Note: the PDK is modified. The flow below ran on IHP SG13G2 with a modified .lib file, in which the cells' delays, pin capacitances and power were randomly rescaled. The results are therefore not those of the original IHP SG13G2. The other PDK files (.lef, .gds, wire RC) are unchanged.

File: src/rtl/gb_timer_unit.sv
// DIV/TIMA/TMA/TAC timer block: shared system counter, falling-edge tap detection,
// delayed TIMA overflow with a cancellable TMA reload and INT 0x50 pulse.
module gb_timer_unit #(
  parameter int unsigned SYS_W   = 14,
  parameter int unsigned TAP0    = 7,
  parameter int unsigned TAP1    = 1,
  parameter int unsigned TAP2    = 3,
  parameter int unsigned TAP3    = 5,
  parameter int unsigned RLD_DLY = 1
) (
  input  logic       iClock,
  input  logic       iReset,
  input  logic       iTick,
  input  logic       iWe,
  input  logic [1:0] iAddr,
  input  logic [7:0] iWData,
  output logic [7:0] oRData,
  output logic [7:0] oDiv,
  output logic [7:0] oTima,
  output logic [7:0] oTma,
  output logic [7:0] oTac,
  output logic       oInterrupt0x50
);

  typedef enum logic [1:0] {COUNT, OVF, RELOAD} state_t;

  logic [SYS_W-1:0] rSys;
  logic [7:0]       rTima;
  logic [7:0]       rTma;
  logic [2:0]       rTac;
  logic             rTapQ;
  logic [1:0]       rCnt;
  logic             rIrq;
  state_t           rState;

  logic wSel;
  logic wTap;
  logic wFall;
  logic wWrDiv;
  logic wWrTima;
  logic wWrTma;
  logic wWrTac;

  always_comb begin
    wSel = 1'b0;
    case (rTac[1:0])
      2'd0:    wSel = rSys[TAP0];
      2'd1:    wSel = rSys[TAP1];
      2'd2:    wSel = rSys[TAP2];
      default: wSel = rSys[TAP3];
    endcase
  end

  assign wTap    = wSel & rTac[2];
  assign wFall   = rTapQ & ~wTap;
  assign wWrDiv  = iWe && (iAddr == 2'd0);
  assign wWrTima = iWe && (iAddr == 2'd1);
  assign wWrTma  = iWe && (iAddr == 2'd2);
  assign wWrTac  = iWe && (iAddr == 2'd3);

  // Counter, register file and overflow/reload sequencing
  always_ff @(posedge iClock) begin
    if (iReset) begin
      rSys   <= '0;
      rTima  <= 8'h00;
      rTma   <= 8'h00;
      rTac   <= 3'b000;
      rTapQ  <= 1'b0;
      rCnt   <= 2'd0;
      rIrq   <= 1'b0;
      rState <= COUNT;
    end else begin
      rTapQ <= wTap;
      rIrq  <= 1'b0;

      if (wWrDiv)     rSys <= '0;
      else if (iTick) rSys <= rSys + SYS_W'(1);

      if (wWrTma) rTma <= iWData;
      if (wWrTac) rTac <= iWData[2:0];

      case (rState)
        COUNT: begin
          if (wWrTima) begin
            rTima <= iWData;
          end else if (wFall) begin
            if (rTima == 8'hFF) begin
              rTima  <= 8'h00;
              rCnt   <= 2'(RLD_DLY);
              rState <= OVF;
            end else begin
              rTima <= rTima + 8'd1;
            end
          end
        end
        OVF: begin
          // A CPU write here aborts the pending reload and its interrupt
          if (wWrTima) begin
            rTima  <= iWData;
            rState <= COUNT;
          end else if (iTick) begin
            if (rCnt <= 2'd1) begin
              rCnt   <= 2'd0;
              rIrq   <= 1'b1;
              rState <= RELOAD;
            end else begin
              rCnt <= rCnt - 2'd1;
            end
          end
        end
        RELOAD: begin
          rTima  <= wWrTma ? iWData : rTma;
          rState <= COUNT;
        end
        default: rState <= COUNT;
      endcase
    end
  end

  assign oDiv           = rSys[SYS_W-1 -: 8];
  assign oTima          = rTima;
  assign oTma           = rTma;
  assign oTac           = {5'b11111, rTac};
  assign oInterrupt0x50 = rIrq;

  always_comb begin
    oRData = 8'h00;
    case (iAddr)
      2'd0:    oRData = oDiv;
      2'd1:    oRData = rTima;
      2'd2:    oRData = rTma;
      default: oRData = oTac;
    endcase
  end

endmodule

File: config.mk
export PLATFORM = ihp-sg13g2
export DESIGN_NAME = gb_timer_unit
export DESIGN_NICKNAME = d
export VERILOG_FILES = /design/src/rtl/gb_timer_unit.sv
export SDC_FILE = /design/constraint.sdc
export NUM_CORES = 1
export LEC_CHECK = 0
export BUFFER_PORTS_ARGS = -buffer_cell sg13g2_buf_2
export CAP_MARGIN = 20
export CELL_PAD_IN_SITES_DETAIL_PLACEMENT = 0
export CELL_PAD_IN_SITES_GLOBAL_PLACEMENT = 1
export CORE_MARGIN = 20
export CORE_UTILIZATION = 28
export DETAILED_ROUTE_END_ITERATION = 8
export LIB_FILES = /design/modified/sg13g2_stdcell_typ_1p20V_25C.lib
export PLACE_DENSITY = 0.6
export SLEW_MARGIN = 20
export SYNTH_ARGS = -nofsm -noshare
export SYNTH_HDL_FRONTEND = slang
export SYNTH_SLANG_ARGS = --single-unit
File: constraint.sdc
create_clock -name iClock -period 5.1 [get_ports iClock]
set_input_delay 0.51 -clock iClock [delete_from_list [all_inputs] [get_ports iClock]]
set_output_delay 0.51 -clock iClock [all_outputs]
set_load 0.01 [all_outputs]
File: ihp-sg13g2_excerpts/config.mk
# Excerpt of ihp-sg13g2/config.mk
# The design's config.mk overrides what is set with ?=.
export DONT_USE_CELLS += \
sg13g2_lgcp_1 \
sg13g2_sighold \
sg13g2_slgcp_1 \
sg13g2_dfrbp_2
export CORE_MARGIN ?= 17.5
export PLACE_DENSITY ?= 0.65
export MIN_ROUTING_LAYER    ?= Metal2
export MAX_ROUTING_LAYER    ?= Metal5
File: ihp-sg13g2_excerpts/tech.lef
# Excerpt of ihp-sg13g2/lef/sg13g2_tech.lef
LAYER Metal2
  TYPE ROUTING ;
  DIRECTION VERTICAL ;
  PITCH 0.48 ;
  WIDTH 0.20 ;
END Metal2
LAYER Metal3
  TYPE ROUTING ;
  DIRECTION HORIZONTAL ;
  PITCH 0.42 ;
  WIDTH 0.20 ;
END Metal3
LAYER Metal4
  TYPE ROUTING ;
  DIRECTION VERTICAL ;
  PITCH 0.48 ;
  WIDTH 0.20 ;
END Metal4
LAYER Metal5
  TYPE ROUTING ;
  DIRECTION HORIZONTAL ;
  PITCH 0.42 ;
  WIDTH 0.20 ;
END Metal5
# Excerpt of ihp-sg13g2/lef/sg13g2_stdcell.lef
SITE CoreSite
  CLASS CORE ;
  SIZE 0.48 BY 3.78 ;
END CoreSite
File: ihp-sg13g2_excerpts/setRC.tcl
# Excerpt of ihp-sg13g2/setRC.tcl
# Resistance in kohm and capacitance in pF, per um of wire. Final timing uses extracted values instead.
set_layer_rc -layer Metal2 -resistance 2.53519E-03 -capacitance 1.69121E-04
set_layer_rc -layer Metal3 -resistance 1.54329E-03 -capacitance 1.82832E-04
set_layer_rc -layer Metal4 -resistance 6.31424E-04 -capacitance 1.66454E-04
set_layer_rc -layer Metal5 -resistance 6.84051E-04 -capacitance 8.57431E-05
set_wire_rc -signal -resistance 2.07259E-03 -capacitance 1.73072E-04
set_wire_rc -clock -resistance 2.48603E-03 -capacitance 1.44812E-04
File: ihp-sg13g2_excerpts/modified/cells.lib
/* modified .lib (not the original values) */
/* An excerpt, not the whole library; the values are the modified ones that the flow read. It holds,
   for a selection of cell families, the type with the most instances after synthesis (run 1). It
   also covers part of the worst setup path after layout (run 1). Some of that path's arcs have
   their delay table, with only the index points near the path's slews and loads. Of an arc's
   conditions, only those that set its delay on the path are kept. The other tables are samples, cut
   to their first index points. Everything else is left out. */
/* /design/modified/sg13g2_stdcell_typ_1p20V_25C.lib (modified) */
library (sg13g2_stdcell_typ_1p20V_25C) {
  delay_model : table_lookup;
  capacitive_load_unit (1,pf);
  leakage_power_unit : "1pW";
  time_unit : "1ns";
  voltage_unit : "1V";
  nom_voltage : 1.2;
  power_lut_template (POWER_7x7ds1) {
    variable_1 : input_transition_time;
    variable_2 : total_output_net_capacitance;
  }
  lu_table_template (TIMING_DELAY_7x7ds1) {
    variable_1 : input_net_transition;
    variable_2 : total_output_net_capacitance;
  }
  power_lut_template (passive_POWER_7x1ds1) {
    variable_1 : input_transition_time;
  }
  cell (sg13g2_a21oi_1) {
    area : 9.072;
    cell_leakage_power : 128.214;
    pin (Y) {
      direction : "output";
      function : "!((A1*A2)+B1)";
    }
    pin (A1) {
      direction : "input";
      capacitance : 0.00283308;
      rise_capacitance : 0.00280676;
      fall_capacitance : 0.0028594;
    }
    pin (A2) {
      direction : "input";
      capacitance : 0.00286652;
      rise_capacitance : 0.00291007;
      fall_capacitance : 0.00282297;
    }
    pin (B1) {
      direction : "input";
      capacitance : 0.00270559;
      rise_capacitance : 0.00277187;
      fall_capacitance : 0.00263932;
    }
  }
  cell (sg13g2_a221oi_1) {
    area : 14.5152;
    pin (Y) {
      direction : "output";
      function : "!((A1*A2)+(B1*B2)+C1)";
      timing () {
        related_pin : "B2";
        timing_sense : negative_unate;
        timing_type : combinational;
        when : "(A1 * !A2 * B1 * !C1)";
        cell_rise (TIMING_DELAY_7x7ds1) {
          index_1 ("0.0966, 0.174");
          index_2 ("0.001, 0.0234, 0.039");
          values ( \
            "0.148531, 0.367973, 0.517942", \
            "0.171663, 0.397132, 0.547282" \
          );
        }
      }
    }
    pin (A1) {
      direction : "input";
      capacitance : 0.00278856;
      rise_capacitance : 0.00276477;
      fall_capacitance : 0.00281234;
    }
    pin (A2) {
      direction : "input";
      capacitance : 0.00282232;
      rise_capacitance : 0.00286771;
      fall_capacitance : 0.00277694;
    }
    pin (B1) {
      direction : "input";
      capacitance : 0.00274906;
      rise_capacitance : 0.00274124;
      fall_capacitance : 0.00275688;
    }
    pin (B2) {
      direction : "input";
      capacitance : 0.00283935;
      rise_capacitance : 0.00290013;
      fall_capacitance : 0.00277858;
    }
    pin (C1) {
      direction : "input";
      capacitance : 0.00268455;
      rise_capacitance : 0.00275737;
      fall_capacitance : 0.00261172;
    }
  }
  cell (sg13g2_and2_1) {
    area : 9.072;
    cell_leakage_power : 162.38;
    pin (X) {
      direction : "output";
      function : "(A*B)";
      timing () {
        related_pin : "A";
        timing_sense : positive_unate;
        timing_type : combinational;
        cell_rise (TIMING_DELAY_7x7ds1) {
          index_1 ("0.0186, 0.0966, 0.174");
          index_2 ("0.001, 0.0234");
          values ( \
            "0.128617, 0.262059", \
            "0.191065, 0.326395", \
            "0.232045, 0.368978" \
          );
        }
      }
    }
    pin (A) {
      direction : "input";
      capacitance : 0.00282224;
      rise_capacitance : 0.00282425;
      fall_capacitance : 0.00282022;
    }
    pin (B) {
      direction : "input";
      capacitance : 0.00281509;
      rise_capacitance : 0.00287434;
      fall_capacitance : 0.00275584;
    }
  }
  cell (sg13g2_buf_1) {
    area : 7.2576;
    cell_leakage_power : 137.896;
    pin (X) {
      direction : "output";
      function : "A";
      timing () {
        related_pin : "A";
        timing_sense : positive_unate;
        timing_type : combinational;
        cell_rise (TIMING_DELAY_7x7ds1) {
          index_1 ("0.0186, 0.0966");
          index_2 ("0.0234, 0.039");
          values ( \
            "0.185657, 0.255815", \
            "0.240257, 0.310529" \
          );
        }
      }
    }
    pin (A) {
      direction : "input";
      capacitance : 0.00169754;
      rise_capacitance : 0.00171955;
      fall_capacitance : 0.00167554;
    }
  }
  cell (sg13g2_dfrbpq_1) {
    area : 48.9888;
    cell_leakage_power : 867.877;
    pin (Q) {
      direction : "output";
      function : "IQ";
      timing () {
        related_pin : "CLK";
        timing_sense : non_unate;
        timing_type : rising_edge;
        cell_rise (TIMING_DELAY_7x7ds1) {
          index_1 ("0.0186, 0.0966, 0.174");
          index_2 ("0.001, 0.0234");
          values ( \
            "0.275109, 0.389939", \
            "0.341234, 0.457076", \
            "0.386412, 0.50204" \
          );
        }
      }
    }
    pin (CLK) {
      direction : "input";
      capacitance : 0.0025758;
      rise_capacitance : 0.0027615;
      fall_capacitance : 0.00235916;
      internal_power () {
        rise_power (passive_POWER_7x1ds1) {
          index_1 ("0.0186, 0.0966");
          values ( \
            "0.0163493, 0.0157775" \
          );
        }
      }
    }
    pin (D) {
      direction : "input";
      capacitance : 0.00132025;
      rise_capacitance : 0.00131086;
      fall_capacitance : 0.00132964;
    }
    pin (RESET_B) {
      direction : "input";
      capacitance : 0.00473059;
      rise_capacitance : 0.00473983;
      fall_capacitance : 0.00472289;
    }
    ff (IQ,IQN) {
      clear : "RESET_B'";
      clocked_on : "CLK";
      next_state : "D";
    }
  }
  cell (sg13g2_inv_1) {
    area : 5.4432;
    cell_leakage_power : 88.2045;
    pin (Y) {
      direction : "output";
      function : "!(A)";
      timing () {
        related_pin : "A";
        timing_sense : negative_unate;
        timing_type : combinational;
        cell_rise (TIMING_DELAY_7x7ds1) {
          index_1 ("0.0186, 0.0966");
          index_2 ("0.001, 0.0234");
          values ( \
            "0.0304358, 0.125647", \
            "0.0589534, 0.188521" \
          );
        }
      }
    }
    pin (A) {
      direction : "input";
      capacitance : 0.00283878;
      rise_capacitance : 0.00289001;
      fall_capacitance : 0.00278755;
    }
  }
  cell (sg13g2_mux2_1) {
    area : 18.144;
    cell_leakage_power : 504.995;
    pin (X) {
      direction : "output";
      function : "(!S*A0)+(S*A1)";
      timing () {
        related_pin : "A0";
        timing_sense : positive_unate;
        timing_type : combinational;
        cell_rise (TIMING_DELAY_7x7ds1) {
          index_1 ("0.0186, 0.0966, 0.174");
          index_2 ("0.001, 0.0234");
          values ( \
            "0.093315, 0.176728", \
            "0.135262, 0.219067", \
            "0.163806, 0.248666" \
          );
        }
      }
      internal_power () {
        related_pin : "S";
        rise_power (POWER_7x7ds1) {
          index_1 ("0.0186, 0.0966, 0.174");
          index_2 ("0.001, 0.0234");
          values ( \
            "0.0129798, 0.013524", \
            "0.0128492, 0.0133658", \
            "0.0128045, 0.01322" \
          );
        }
      }
    }
    pin (A0) {
      direction : "input";
      capacitance : 0.00219663;
      rise_capacitance : 0.00223018;
      fall_capacitance : 0.00216308;
    }
    pin (A1) {
      direction : "input";
      capacitance : 0.00227884;
      rise_capacitance : 0.00231225;
      fall_capacitance : 0.00224543;
    }
    pin (S) {
      direction : "input";
      capacitance : 0.00398974;
      rise_capacitance : 0.00402631;
      fall_capacitance : 0.00395318;
    }
  }
  cell (sg13g2_nand2_1) {
    area : 7.2576;
    cell_leakage_power : 157.616;
    pin (Y) {
      direction : "output";
      function : "!(A*B)";
    }
    pin (A) {
      direction : "input";
      capacitance : 0.00317452;
      rise_capacitance : 0.0032204;
      fall_capacitance : 0.00312864;
    }
    pin (B) {
      direction : "input";
      capacitance : 0.00327593;
      rise_capacitance : 0.00340563;
      fall_capacitance : 0.00314622;
    }
  }
  cell (sg13g2_nand3b_1) {
    area : 12.7008;
    pin (Y) {
      direction : "output";
      function : "!(!A_N*B*C)";
      timing () {
        related_pin : "B";
        timing_sense : negative_unate;
        timing_type : combinational;
        cell_fall (TIMING_DELAY_7x7ds1) {
          index_1 ("0.174, 0.3294");
          index_2 ("0.001, 0.0234, 0.039");
          values ( \
            "0.106837, 0.280174, 0.384287", \
            "0.132203, 0.338685, 0.45069" \
          );
        }
      }
    }
    pin (A_N) {
      direction : "input";
      capacitance : 0.00244482;
      rise_capacitance : 0.00247777;
      fall_capacitance : 0.00241185;
    }
    pin (B) {
      direction : "input";
      capacitance : 0.0032704;
      rise_capacitance : 0.00338667;
      fall_capacitance : 0.00315412;
    }
    pin (C) {
      direction : "input";
      capacitance : 0.00328882;
      rise_capacitance : 0.00342227;
      fall_capacitance : 0.00315538;
    }
  }
  cell (sg13g2_nor2_1) {
    area : 7.2576;
    cell_leakage_power : 113.605;
    pin (Y) {
      direction : "output";
      function : "!(A+B)";
      timing () {
        related_pin : "B";
        timing_sense : negative_unate;
        timing_type : combinational;
        cell_rise (TIMING_DELAY_7x7ds1) {
          index_1 ("0.3294, 0.6408");
          index_2 ("0.0234, 0.039, 0.0648");
          values ( \
            "0.445248, 0.597664, 0.829352", \
            "0.577815, 0.766198, 1.03047" \
          );
        }
      }
      internal_power () {
        related_pin : "B";
        rise_power (POWER_7x7ds1) {
          index_1 ("0.0186, 0.0966");
          index_2 ("0.001, 0.0234, 0.039");
          values ( \
            "0.00311319, 0.00369548, 0.00369898", \
            "0.00299693, 0.00334247, 0.00339197" \
          );
        }
      }
    }
    pin (A) {
      direction : "input";
      capacitance : 0.00301027;
      rise_capacitance : 0.00298206;
      fall_capacitance : 0.00303849;
    }
    pin (B) {
      direction : "input";
      capacitance : 0.00288987;
      rise_capacitance : 0.00296284;
      fall_capacitance : 0.00281689;
    }
  }
  cell (sg13g2_o21ai_1) {
    area : 9.072;
    cell_leakage_power : 167.165;
    pin (Y) {
      direction : "output";
      function : "!((A1+A2)*B1)";
      timing () {
        related_pin : "A1";
        timing_sense : negative_unate;
        timing_type : combinational;
        cell_rise (TIMING_DELAY_7x7ds1) {
          index_1 ("0.0186, 0.0966, 0.174");
          index_2 ("0.001, 0.0234");
          values ( \
            "0.125662, 0.420419", \
            "0.179255, 0.48134", \
            "0.214102, 0.533478" \
          );
        }
      }
    }
    pin (A1) {
      direction : "input";
      capacitance : 0.00289953;
      rise_capacitance : 0.00297919;
      fall_capacitance : 0.00281987;
    }
    pin (A2) {
      direction : "input";
      capacitance : 0.00287292;
      rise_capacitance : 0.00303368;
      fall_capacitance : 0.00271215;
    }
    pin (B1) {
      direction : "input";
      capacitance : 0.00276028;
      rise_capacitance : 0.00283767;
      fall_capacitance : 0.00268289;
    }
  }
  cell (sg13g2_or2_1) {
    area : 9.072;
    cell_leakage_power : 134.427;
    pin (X) {
      direction : "output";
      function : "(A+B)";
      timing () {
        related_pin : "A";
        timing_sense : positive_unate;
        timing_type : combinational;
        cell_rise (TIMING_DELAY_7x7ds1) {
          index_1 ("0.174, 0.3294, 0.6408, 1.263");
          index_2 ("0.001, 0.0234");
          values ( \
            "0.197395, 0.310572", \
            "0.255676, 0.372038", \
            "0.333878, 0.463045", \
            "0.439204, 0.588292" \
          );
        }
      }
    }
    pin (A) {
      direction : "input";
      capacitance : 0.00278969;
      rise_capacitance : 0.00277901;
      fall_capacitance : 0.00280035;
    }
    pin (B) {
      direction : "input";
      capacitance : 0.00259575;
      rise_capacitance : 0.00265432;
      fall_capacitance : 0.00253716;
    }
  }
  cell (sg13g2_tiehi) {
    area : 7.2576;
    cell_leakage_power : 109.745;
    pin (L_HI) {
      direction : "output";
      function : "1";
    }
  }
  cell (sg13g2_xor2_1) {
    area : 14.5152;
    cell_leakage_power : 240.262;
    pin (X) {
      direction : "output";
      function : "(A^B)";
      timing () {
        related_pin : "A";
        timing_sense : non_unate;
        timing_type : combinational;
        cell_rise (TIMING_DELAY_7x7ds1) {
          index_1 ("0.0186, 0.0966, 0.174");
          index_2 ("0.001, 0.0234");
          values ( \
            "0.0898511, 0.291721", \
            "0.13363, 0.342364", \
            "0.16042, 0.384994" \
          );
        }
      }
    }
    pin (A) {
      direction : "input";
      capacitance : 0.00459622;
      rise_capacitance : 0.00465092;
      fall_capacitance : 0.0045415;
    }
    pin (B) {
      direction : "input";
      capacitance : 0.00410849;
      rise_capacitance : 0.00417342;
      fall_capacitance : 0.00404356;
    }
  }
}
# results with the modified .lib
# Word-level counts from Yosys, hierarchy flattened
# Cells that the tools add are included.
# totals
output_inout_bits,41
register_bits,39
# op_classes
magnitude_cmp,1
addsub,3
bitwise_logic,5
n_mux,20
eq_ne,17
n_reduce_logical,14
# op_table
op,count
one-hot mux 8 bit (3 select lines),2
two-way mux 8 bit,5
two-way mux 2 bit,9
adder 14 x 1 -> 14 bit (second input constant),1
inequality test 2 bit (second input constant),6
inequality test 3 bit (second input constant),3
adder 8 x 1 -> 8 bit (second input constant),1
equality test 2 bit (second input constant),4
equality test 8 bit (second input constant),1
one-hot mux 2 bit (2 select lines),2
equality test 2 x 1 -> 1 bit (second input constant),3
logical NOT 2 bit,3
AND reduction 6 bit,1
AND reduction 5 bit,1
logical AND 1 bit,4
OR reduction 4 bit,1
inverter 1 bit,3
one-hot mux 1 bit (3 select lines),1
AND reduction 3 bit,1
nonzero test 3 bit,1
bitwise AND 1 bit,2
<= comparator 2 x 1 -> 1 bit (second input constant),1
nonzero test 2 bit,1
OR reduction 2 bit,1
2 further kinds,2

# Logic depth before layout (Yosys ltp)
# Gate-level depths: netlist (run 1).
# depth
depth_word,8
ltp_mapped,7
depth_no_buf,5

# Worst setup path before layout (run 1)
# No wires, ideal clock.
# synth_timing
kind,input to register
from,input port iAddr[1]
to,register rTima[2] (netlist: oTima[2])
stages,7
path_slack_ns,3.275
arrival_ns,1.592
setup_time_ns,0.234
path_buffers,2
cell_sequence,buf_8 > nand3b_1 > buf_4 > o21ai_1 > or2_1 > o21ai_1 > nor2_1
# synth_between
elab_chain_cells,4
# synth_lines
item,line_no,rtl
start: declaration,15,"input logic [1:0] iAddr,"
equality test 2 x 1 -> 1 bit / equality test 2 bit (equally long branches),"57, 58",
logical AND 1 bit (on tied branches),"57, 58",
inequality test 3 bit (no source line) (tied with other cells),--,
AND reduction 3 bit (no source line) / one-hot mux 8 bit (3 select lines) (equally long branches),--,
end signal: assignment,85,rTima <= iWData;
end signal: assignment,92,rTima <= rTima + 8'd1;
end signal: assignment,99,rTima <= iWData;
end: declaration,28,logic [7:0] rTima;
# Several ways; a longest one is shown, not always the timed one.
# A chain may end at the register's enable or synchronous reset.

# Final worst setup path (run 1)
# layout_timing
from,input port iAddr[0]
to,register rTima[0] (netlist: oTima[0])
# The elaborated chain is that of the path after synthesis.

# Use of the excerpt's cells after synthesis (run 1)
# synth_cells_by_type
lib_cell,count,total_area_um2
dfrbpq_1,39,1910.6
nor2_1,28,203.2
a21oi_1,18,163.3
buf_1,18,130.6
nand2_1,15,108.9
inv_1,14,76.2
and2_1,13,117.9
mux2_1,12,217.7
o21ai_1,12,108.9
xor2_1,10,145.2
a221oi_1,4,58.1
nand3b_1,3,38.1
or2_1,3,27.2
tiehi,1,7.3
types not in the excerpt (16),77,974.0
total,267,4287.0

# Slew, load and delay along the final worst setup path (run 1)
# Loads are pin plus wire capacitance. Wire resistance can move a delay away from a plain table lookup.
# layout_launch
kind,input to register
port_arrival_ns,0.5100
# layout_path_arcs
lib_cell,arc,edge_in_out,input_wire_delay_ns,input_slew_ns,load_pF,arc_delay_ns,out_arrival_ns
buf_2,A->X,rise->rise,0.0000,0.0001,0.0236,0.1313,0.6414
buf_1,A->X,rise->rise,0.0006,0.0920,0.0360,0.2933,0.9352
nand3b_1,B->Y,rise->fall,0.0006,0.2448,0.0348,0.3852,1.3209
nor2_1,B->Y,fall->rise,0.0004,0.3465,0.0247,0.4653,1.7866
or2_1,A->X,rise->rise,0.0004,0.3947,0.0129,0.3352,2.1221
a221oi_1,A2->Y,rise->fall,0.0002,0.1144,0.0048,0.1218,2.2441
a221oi_1,B2->Y,fall->rise,0.0001,0.1163,0.0031,0.1753,2.4194
# layout_capture
arrival_ns,2.4195
required_time_ns,5.2422
path_slack_ns,2.8227

# results with the modified .lib
==> metrics.csv, run 1 <==
metric;value;unit
CTS tree;done;
Peak Freq;439.1;MHz
vias per inst;5.608;
total gr overflow;0;
port bufs;49;
CTS Sinks;39;
Global Route Metal2 Usage;10.60;%
area delta synth->final;16.97;%
drt first pass iters;4;
CTS buffer count;9;
Max-slew headroom;72.86;%
area leader, netlist;dfrbpq_1;
Routed WL;9554;µm
Post-CTS Resized;0;
fillers;1002;
CP max FO;8;
Setup Fix Bufs, Post-CTS;0;
Yosys cell types;30;
FP Rows;32;
Post-route DRC;0;
ranking of synthesized cells by area;dfrbpq_1 45%, mux2_1 5.1%, nor2_1 4.7%;
Max IR drop VDD;1.403;mV
register area;1911;µm²
core box area;14920;µm²
syn_area_per_cell;16.06;µm²
Post-Synthesis Cells;267;
chip height;163.7;µm
Placed Area;4879;µm²
Metal3 Resource Use GR;9.122;%
GRT Max-Usage Layer;Metal2;
via count;1991;
post-synthesis sequential area ratio;44.57;%
final instance area;5015;µm²
gr usage total;4.945;%
global-route wire length before repair;14280;µm
share of layout cells above drive strength 1;16.90;%
post-DP HPWL;7651;µm
Starting Density;28.73;%
Syn. warnings;1;
clock latency on the worst-skew pair;0.40;ns
Yosys top cell area share;44.57;%
Setup violations, final;0;
Final Max Tran Viols;0;
period utilization;44.65;%
routability cong.;0.5069;
setup repair after global routing missed its margin;no;
Worst setup SP type;input port;
synthesized cell area;4287;µm²
Worst-Margin Slew;0.6804;ns
Pwr Density;163.9;nW/µm²
vias in the first global route;2133;
Ports;55;
reg2reg start;oTima[0];
Multi-input gate area;2041;µm²
critical path class;in -> reg;
clock root cell;buf_4;
CTS clk-pin slew, worst paths;0.07;ns
largest net degree at the start of global routing;9;
total die area;26810;µm²
hold_sp;iWData[1];
Worst Path Arrival;2.42;ns
GR Util Metal4;0.2065;%
CP Capture Type;register;
worst hold path type;in -> reg;
die outline width;163.7;µm
Clock Skew;0.008995;ns
setup TNS;0;ns
WP data required;5.24;ns
worst setup path start;iAddr[0];
nets;370;
CTS H-tree lvls;3;
max-fanout violation count;0;
DR iter-0 viols;87;
Tapcells;0;
CTS Buffer Depth;2;
final count of hold timing violations;0;
Final min period;2.277;ns
routed len/inst;26.91;µm
LEAKAGE;1172;nW
cts hold-fix bufs;0;
Seq cells post-synth;39;
outcome;completed;
initial antenna violation count;0;
max_cap viols;0;
post-route ant nets;0;
number of diodes;0;
## path summary, 6_finish.rpt
path / end / slack [ns] / depth (start not counted)
max reg2reg: rState[0] / 2.83 / 5
min: oTima[1] / 0.41 / 3
min reg2reg: rCnt[1] / 0.55 / 2
max: oTima[0] / 2.82 / 7
## synthesized netlist by cell type
cell type,number
dfrbpq_1,39
nor2_1,28
a21oi_1,18
buf_1,18
nand2_1,15
inv_1,14
and2_1,13
nand3_1,13
mux2_1,12
o21ai_1,12
a22oi_1,10
xor2_1,10
a21o_1,7
nor2b_1,7
nand2b_1,6
nand4_1,6
xnor2_1,5
a221oi_1,4
buf_2,4
mux4_1,4
nor3_1,4
buf_8,3
nand3b_1,3
nor4_1,3
or2_1,3
and3_1,2
buf_4,1
nor2b_2,1
nor4_2,1
tiehi,1
## where the power goes
part | internal [W] | switching (W)
Sequential | 0.000616 | 0.00000396
Clock | 0.0000850 | 0.0000678
Combinational | 0.0000245 | 0.0000239
## per-stage QoR
| step | util (%) | total power, W | hold slack, ns | setup WS [ns] | instances |
|---|---|---|---|---|---|
| after floorplan | - | 0.0006648 | 0.4698 | 3.275 | 310 |
| after global placement | 32.70 | 0.0006809 | 0.5105 | 2.527 | 345 |
| after detailed placement | 32.70 | 0.0006807 | 0.5215 | 2.429 | 345 |
| after CTS | 33.61 | 0.0008263 | 0.3931 | 2.763 | 355 |
| after global routing | 33.61 | 0.0008437 | 0.3839 | 2.615 | 355 |
| final | 33.61 | 0.0008220 | 0.4073 | 2.823 | 355 |
## logic make-up after synthesis
kind of cell    count (synthesis)  synth area share (%)
simple gates                  105                 21.58
xor+xnor                       15                 5.079
compound gates                 51                 12.31
other cells                     1                0.1693
buf+inv                        40                 7.660
mux                            16                 8.634
flops                          39                 44.57
## sequential cells by signal, indices dropped and copies added, names as in the netlist
name            cells
oTima               8
oInterrupt0x50      1
rState              2
rCnt                2
rSys               14
rTac                3
rTapQ               1
oTma                8
## worst max-delay path, cell delays in order
cell	delay [ns]
buf_2	0.13
buf_1	0.29
nand3b_1	0.39
nor2_1	0.47
or2_1	0.34
a221oi_1	0.12
a221oi_1	0.18
## layout make-up
type                    instances  area share [%]
multi-input cells             187           40.70
tie cells                      44           6.368
clock inverters                 1          0.1085
flip-flops and latches         39           38.10
repair buffers                 61           10.60
inverters                      14           1.520
clock buffers                   9           2.605
## cells in the final DEF, fill, tap and decap left out, types with 9 or more instances in the layout
cell type  count
buf_2         49
tiehi         44
dfrbpq_1      39
nor2_1        28
a21oi_1       18
inv_1         15
nand2_1       15
nand3_1       13
and2_1        13
mux2_1        12
o21ai_1       12
buf_1         12
a22oi_1       10
xor2_1        10
buf_4          9
## per-layer routing
layer	vias up	wire length, µm
Metal1	1074	-
Metal4	2	194
Metal5	-	2
Metal2	880	4423
Metal3	35	4933
Note: power is estimated with default switching activity, not from simulation.
==> inputs of run 2 (changes only) <==
==> constraint.sdc (replaced) <==
create_clock -name iClock -period 2.4 [get_ports iClock]
set_input_delay 0.24 -clock iClock [delete_from_list [all_inputs] [get_ports iClock]]
set_output_delay 0.24 -clock iClock [all_outputs]
set_load 0.01 [all_outputs]
# results with the modified .lib
==> run 2 against run 1 <==
First-iteration DRC count is 13% higher. Largest power group unchanged. Die area stayed put. Critical path depth is 2 lower. Largest cell class unchanged.
==> metrics.csv, run 2 (synthesis results as in run 1) <==
metric;value;unit;change
outcome;completed;;unchanged
routed len/inst;26.69;µm;was 26.91 µm
Ports;55;;unchanged
Max IR drop VDD;3.855;mV;was 1.403 mV
vias in the first global route;2139;;was 2133
routability cong.;0.5058;;was 0.5069
final count of hold timing violations;0;;unchanged
Placed Area;4908;µm²;was 4879 µm²
period utilization;93.87;%;
Most flops, register;rSys;;unchanged
Starting Density;28.73;%;unchanged
final instance area;5044;µm²;was 5015 µm²
WP data required;2.57;ns;was 5.24 ns
Worst-Margin Slew;0.4687;ns;was 0.6804 ns
max-fanout violation count;0;;unchanged
die outline width;163.7;µm;unchanged
DR iter-0 viols;98;;was 87
Peak Freq;443.9;MHz;
Worst setup SP type;register;;was input port
Final Max Tran Viols;0;;unchanged
area delta synth->final;17.65;%;was 16.97%
number of diodes;0;;unchanged
CTS Sinks;39;;unchanged
total gr overflow;0;;unchanged
Post-CTS Resized;0;;unchanged
port bufs;49;;unchanged
R2R Path End;rState[0];;unchanged
setup TNS;0;ns;unchanged
Worst Path Arrival;2.42;ns;about the same
leading cell types in the layout, fill and taps excluded;49 x buf_2, 44 x tiehi, 39 x dfrbpq_1;;unchanged
clock root cell;buf_4;;unchanged
Max-slew headroom;81.31;%;was 72.86%
clock latency on the worst-skew pair;0.39;ns;was 0.40 ns
Final min period;2.253;ns;
FP Rows;32;;unchanged
Tapcells;0;;unchanged
initial antenna violation count;0;;unchanged
post-route ant nets;0;;unchanged
vias per inst;5.535;;was 5.608
gr usage total;4.957;%;was 4.945%
worst hold path type;in -> reg;;unchanged
Routed WL;9582;µm;was 9554 µm
global-route wire length before repair;14360;µm;was 14280 µm
Clock Skew;0.01299;ns;was 0.008995 ns
CTS clk-pin slew, worst paths;0.08;ns;was 0.07 ns
drt first pass iters;4;;unchanged
total die area;26810;µm²;unchanged
chip height;163.7;µm;unchanged
most common cell after layout, fill and taps aside;buf_2;;unchanged
setup repair after global routing missed its margin;no;;unchanged
register area;1911;µm²;unchanged
Worst Reg-to-Reg Cells;5;;unchanged
Post-route DRC;0;;unchanged
nets;374;;was 370
fillers;1017;;was 1002
CP max FO;7;;was 8
cts hold-fix bufs;0;;unchanged
Setup Fix Bufs, Post-CTS;0;;unchanged
WHS Endpoint;oInterrupt0x50;;was oTima[1]
Setup violations, final;0;;unchanged
CP Capture Type;register;;unchanged
max FFs per register;14;;unchanged
reg2reg start;oTima[0];;unchanged
critical path class;reg -> reg;;was in -> reg
post-DP HPWL;7788;µm;was 7651 µm
Pwr Density;346.0;nW/µm²;was 163.9 nW/µm²
LEAKAGE;1164;nW;was 1172 nW
CTS H-tree lvls;3;;unchanged
Multi-input gate area;2041;µm²;unchanged
share of layout cells above drive strength 1;16.71;%;was 16.90%
max_cap viols;0;;unchanged
CTS tree;done;;unchanged
largest net degree at the start of global routing;9;;unchanged
CTS Buffer Depth;2;;unchanged
CTS buffer count;9;;unchanged
via count;1987;;was 1991
core box area;14920;µm²;unchanged
Worst Hold Depth;2;;was 3
hold_sp;iReset;;was iWData[1]
R2R setup slack;0.15;ns;was 2.83 ns
run 2: cell count changes in the layout (fill, tap and decap cells not counted):
| cell | change |
|---|---|
| buf_1 | +4 |
run 2: final cells by class:
cell class	instances	share of cell area [%]
clock buffer	9	2.590
clock inverter	1	0.1079
inverter	14	1.511
multi-input combinational	187	40.47
sequential	39	37.88
tie	44	6.331
timing repair buffer	65	11.12
run 2: worst max-delay path: stages, from the launching register on:
cell and delay [ns]:
dfrbpq_1 0.52, nand4_1 0.39, nor3_1 0.42, nand4_1 0.21, a21oi_1 0.19, and3_1 0.30
run 2: worst max-delay path by stage:
stage,start,to,slack [ns]
4_1_cts,oTima[0],rState[0],0.16
5_1_grt,oTima[0],rState[0],0.01
3_3_place_gp,oTima[0],rState[0],0.15
3_5_place_dp,oTima[1],rState[0],0.24
6_report,oTima[0],rState[0],0.15
2_1_floorplan,oTima[1],rState[0],0.67
run 2: power by group:
group | switching, W | internal [W] | total (W)
clock network | 0.000144 | 0.000181 | 0.000325
registers | 0.00000815 | 0.00131 | 0.00132
logic | 0.0000510 | 0.0000527 | 0.000104
total | 0.000203 | 0.00154 | 0.00175
run 2: stage by stage:
step                      setup slack (ns)  utilization (%)  cells  power (W)  hold WS (ns)
after global placement              0.1454            32.89    349   0.001447        0.5114
after CTS                           0.1640            33.80    359   0.001759        0.1131
after global routing              0.009839            33.80    359   0.001790        0.1140
final                               0.1472            33.80    359   0.001745        0.1351
after floorplan                     0.6735                -    310   0.001413        0.3799
after detailed placement            0.2426            32.89    349   0.001447        0.5118
run 2: routing by layer:
metal	track usage [%]	wire, µm
Metal5	0	0
Metal4	0.03442	50
Metal3	9.135	4966
Metal2	10.81	4565
==> inputs of run 3 (changes only) <==
==> constraint.sdc (replaced) <==
create_clock -name iClock -period 2.4 [get_ports iClock]
set_input_delay 0.24 -clock iClock [delete_from_list [all_inputs] [get_ports iClock]]
set_output_delay 0.24 -clock iClock [all_outputs]
set_load 0.02 [all_outputs]
# results with the modified .lib
==> run 3 against run 2 <==
Critical endpoint unchanged. Hold slack better by 0.0029 ns. Via count is 1.1% higher. Final area is 0.14% higher. Highest routed layer unchanged. Worst setup slack improved by 0.13 ns. Sequential power barely moved. Non-clock buffer count grew 1. Sequential cell count stayed put. Register-to-register slack improved by 0.13 ns. Combinational power is 7% higher. Global-route usage rose by 0.097 points. Clock power up 2%. Count of clock-buffer cells in the layout unchanged.
==> metrics.csv, run 3 (synthesis results as in run 1) <==
metric;value;unit;change
CTS clk-pin slew, worst paths;0.08;ns;about the same
hold_sp;iWData[1];;was iReset
clock root cell;buf_4;;unchanged
Logic pwr share;6.3;%;was 5.9%
number of diodes;0;;unchanged
via count;2008;;was 1987
routability cong.;0.5055;;was 0.5058
switching share of total power;12.21;%;was 11.62%
Max stage delay on crit path;0.50;ns;was 0.52 ns
initial antenna violation count;0;;unchanged
Most flops, register;rSys;;unchanged
Worst-Margin Slew;0.4183;ns;was 0.4687 ns
CTS H-tree lvls;3;;unchanged
LEAKAGE;1163;nW;was 1164 nW
global-route wire length before repair;14540;µm;was 14360 µm
max FFs per register;14;;unchanged
R2R Path End;rState[0];;unchanged
final core occ;33.85;%;was 33.80%
WHS Endpoint;oTima[1];;was oInterrupt0x50
worst hold path type;in -> reg;;unchanged
sequential group share of total power;74.9;%;was 75.4%
period utilization;88.62;%;was 93.87%
Final Max Tran Viols;0;;unchanged
nets;375;;was 374
CTS tree;done;;unchanged
largest net degree at the start of global routing;9;;unchanged
vias per inst;5.578;;was 5.535
core box area;14920;µm²;unchanged
critical path class;reg -> reg;;unchanged
post-DP HPWL;8008;µm;was 7788 µm
Peak Freq;470.2;MHz;was 443.9 MHz
Clock Skew;0.01565;ns;was 0.01299 ns
cell repeated most along the worst path;nand4_1;;unchanged
Placed Area;4915;µm²;was 4908 µm²
Pwr Density;347.9;nW/µm²;was 346.0 nW/µm²
FP Rows;32;;unchanged
most common cell after layout, fill and taps aside;buf_2;;unchanged
Buf/Inv on CP;0;;unchanged
Worst Reg-to-Reg Cells;5;;unchanged
DR iter-0 viols;62;;was 98
Setup violations, final;0;;unchanged
max-fanout violation count;0;;unchanged
Worst setup SP type;register;;unchanged
Clk pwr share;18.8;%;was 18.6%
Final min period;2.127;ns;was 2.253 ns
total die area;26810;µm²;unchanged
area delta synth->final;17.82;%;was 17.65%
Worst Hold Depth;3;;was 2
Max-slew headroom;83.32;%;was 81.31%
Routed WL;9847;µm;was 9582 µm
setup TNS;0;ns;unchanged
Psw;0.0002145;W;was 0.0002027 W
CTS Sinks;39;;unchanged
final instance area;5051;µm²;was 5044 µm²
Crit-path slowest cell;dfrbpq_1;;unchanged
Worst Path Arrival;2.29;ns;was 2.42 ns
outcome;completed;;unchanged
R2R setup slack;0.27;ns;was 0.15 ns
Max IR drop VDD;3.901;mV;was 3.855 mV
Post-CTS Resized;0;;unchanged
vias in the first global route;2202;;was 2139
max_cap viols;0;;unchanged
share of layout cells above drive strength 1;16.67;%;was 16.71%
CP max FO;7;;unchanged
drt first pass iters;4;;unchanged
CTS Buffer Depth;2;;unchanged
routed len/inst;27.35;µm;was 26.69 µm
critical-path cell list;nand4_1 > nor3_1 > nand4_1 > a21oi_1 > and3_1;;unchanged
gr usage total;5.054;%;was 4.957%
CP Capture Type;register;;unchanged
fillers;1015;;was 1017
Starting Density;28.73;%;unchanged
setup repair after global routing missed its margin;no;;unchanged
total gr overflow;0;;unchanged
leading cell types in the layout, fill and taps excluded;49 x buf_2, 44 x tiehi, 39 x dfrbpq_1;;unchanged
port bufs;49;;unchanged
Post-route DRC;0;;unchanged
internal power;0.001542;W;about the same
chip height;163.7;µm;unchanged
WP data required;2.57;ns;about the same
CTS buffer count;9;;unchanged
final count of hold timing violations;0;;unchanged
post-route ant nets;0;;unchanged
reg2reg start;oTima[0];;unchanged
cts hold-fix bufs;0;;unchanged
Tapcells;0;;unchanged
Ports;55;;unchanged
die outline width;163.7;µm;unchanged
clock latency on the worst-skew pair;0.39;ns;about the same
fin cells;360;;was 359
Setup Fix Bufs, Post-CTS;0;;unchanged
cell family with most CP delay;simple AND/OR/NAND/NOR gates;;unchanged
placed cell count;350;;was 349
## run 3: worst max-delay path by stage
| stage | start | endpoint | slack (ns) | cells after the start |
|---|---|---|---|---|
| 3_5_place_dp | oTima[0] | rState[0] | 0.34 | 5 |
| 5_1_grt | oTima[0] | rState[0] | 0.10 | 5 |
| 6_report | oTima[0] | rState[0] | 0.27 | 5 |
| 3_3_place_gp | oTima[0] | rState[0] | 0.38 | 5 |
| 2_1_floorplan | oTima[1] | rState[0] | 0.60 | 5 |
| 4_1_cts | oTima[0] | rState[0] | 0.27 | 5 |
## run 3: layer usage
layer / vias to the layer above / part of all wire [%] / wire length (µm) / track usage (%)
Metal4: 0 / 0.54 / 53 / 0
Metal3: 12 / 52 / 5160 / 9.597
Metal2: 906 / 47 / 4633 / 10.69
Metal5: - / 0 / 0 / 0
Metal1: 1090 / - / - / -
## run 3: worst reg2reg max path: cells and delay by family (launching register included)
family	cells	stage delay (ns)
compound gates	1	0.18
flops	1	0.50
simple gates	4	1.23
## run 3: per-stage QoR
stage	power [W]	hold WS, ns	worst slack, ns
floorplan	0.001420	0.3799	0.5954
global placement	0.001455	0.5221	0.3778
detailed placement	0.001455	0.5276	0.3439
CTS	0.001769	0.1161	0.2667
global route	0.001803	0.1168	0.1025
finish	0.001757	0.1380	0.2732
## run 3: power by group through the flow
| stage | sequential [W] | combinational (W) | clock, W |
|---|---|---|---|
| CTS | 0.00131 | 0.000112 | 0.000343 |
| detailed placement | 0.00134 | 0.000111 | 0 |
| global route | 0.00131 | 0.000122 | 0.000368 |
| floorplan | 0.00134 | 0.0000749 | 0 |
| global placement | 0.00134 | 0.000112 | 0 |
| finish | 0.00132 | 0.000111 | 0.000330 |
## run 3: final cells by class
cell class	instances	area [µm²]	share of cell area (%)
Clock buffer	9	130.6	2.586
Clock inverter	1	5.443	0.1078
Inverter	14	76.20	1.509
Multi-Input combinational cell	187	2041	40.41
Sequential cell	39	1911	37.82
Tie cell	44	319.3	6.322
Timing Repair Buffer	66	567.9	11.24
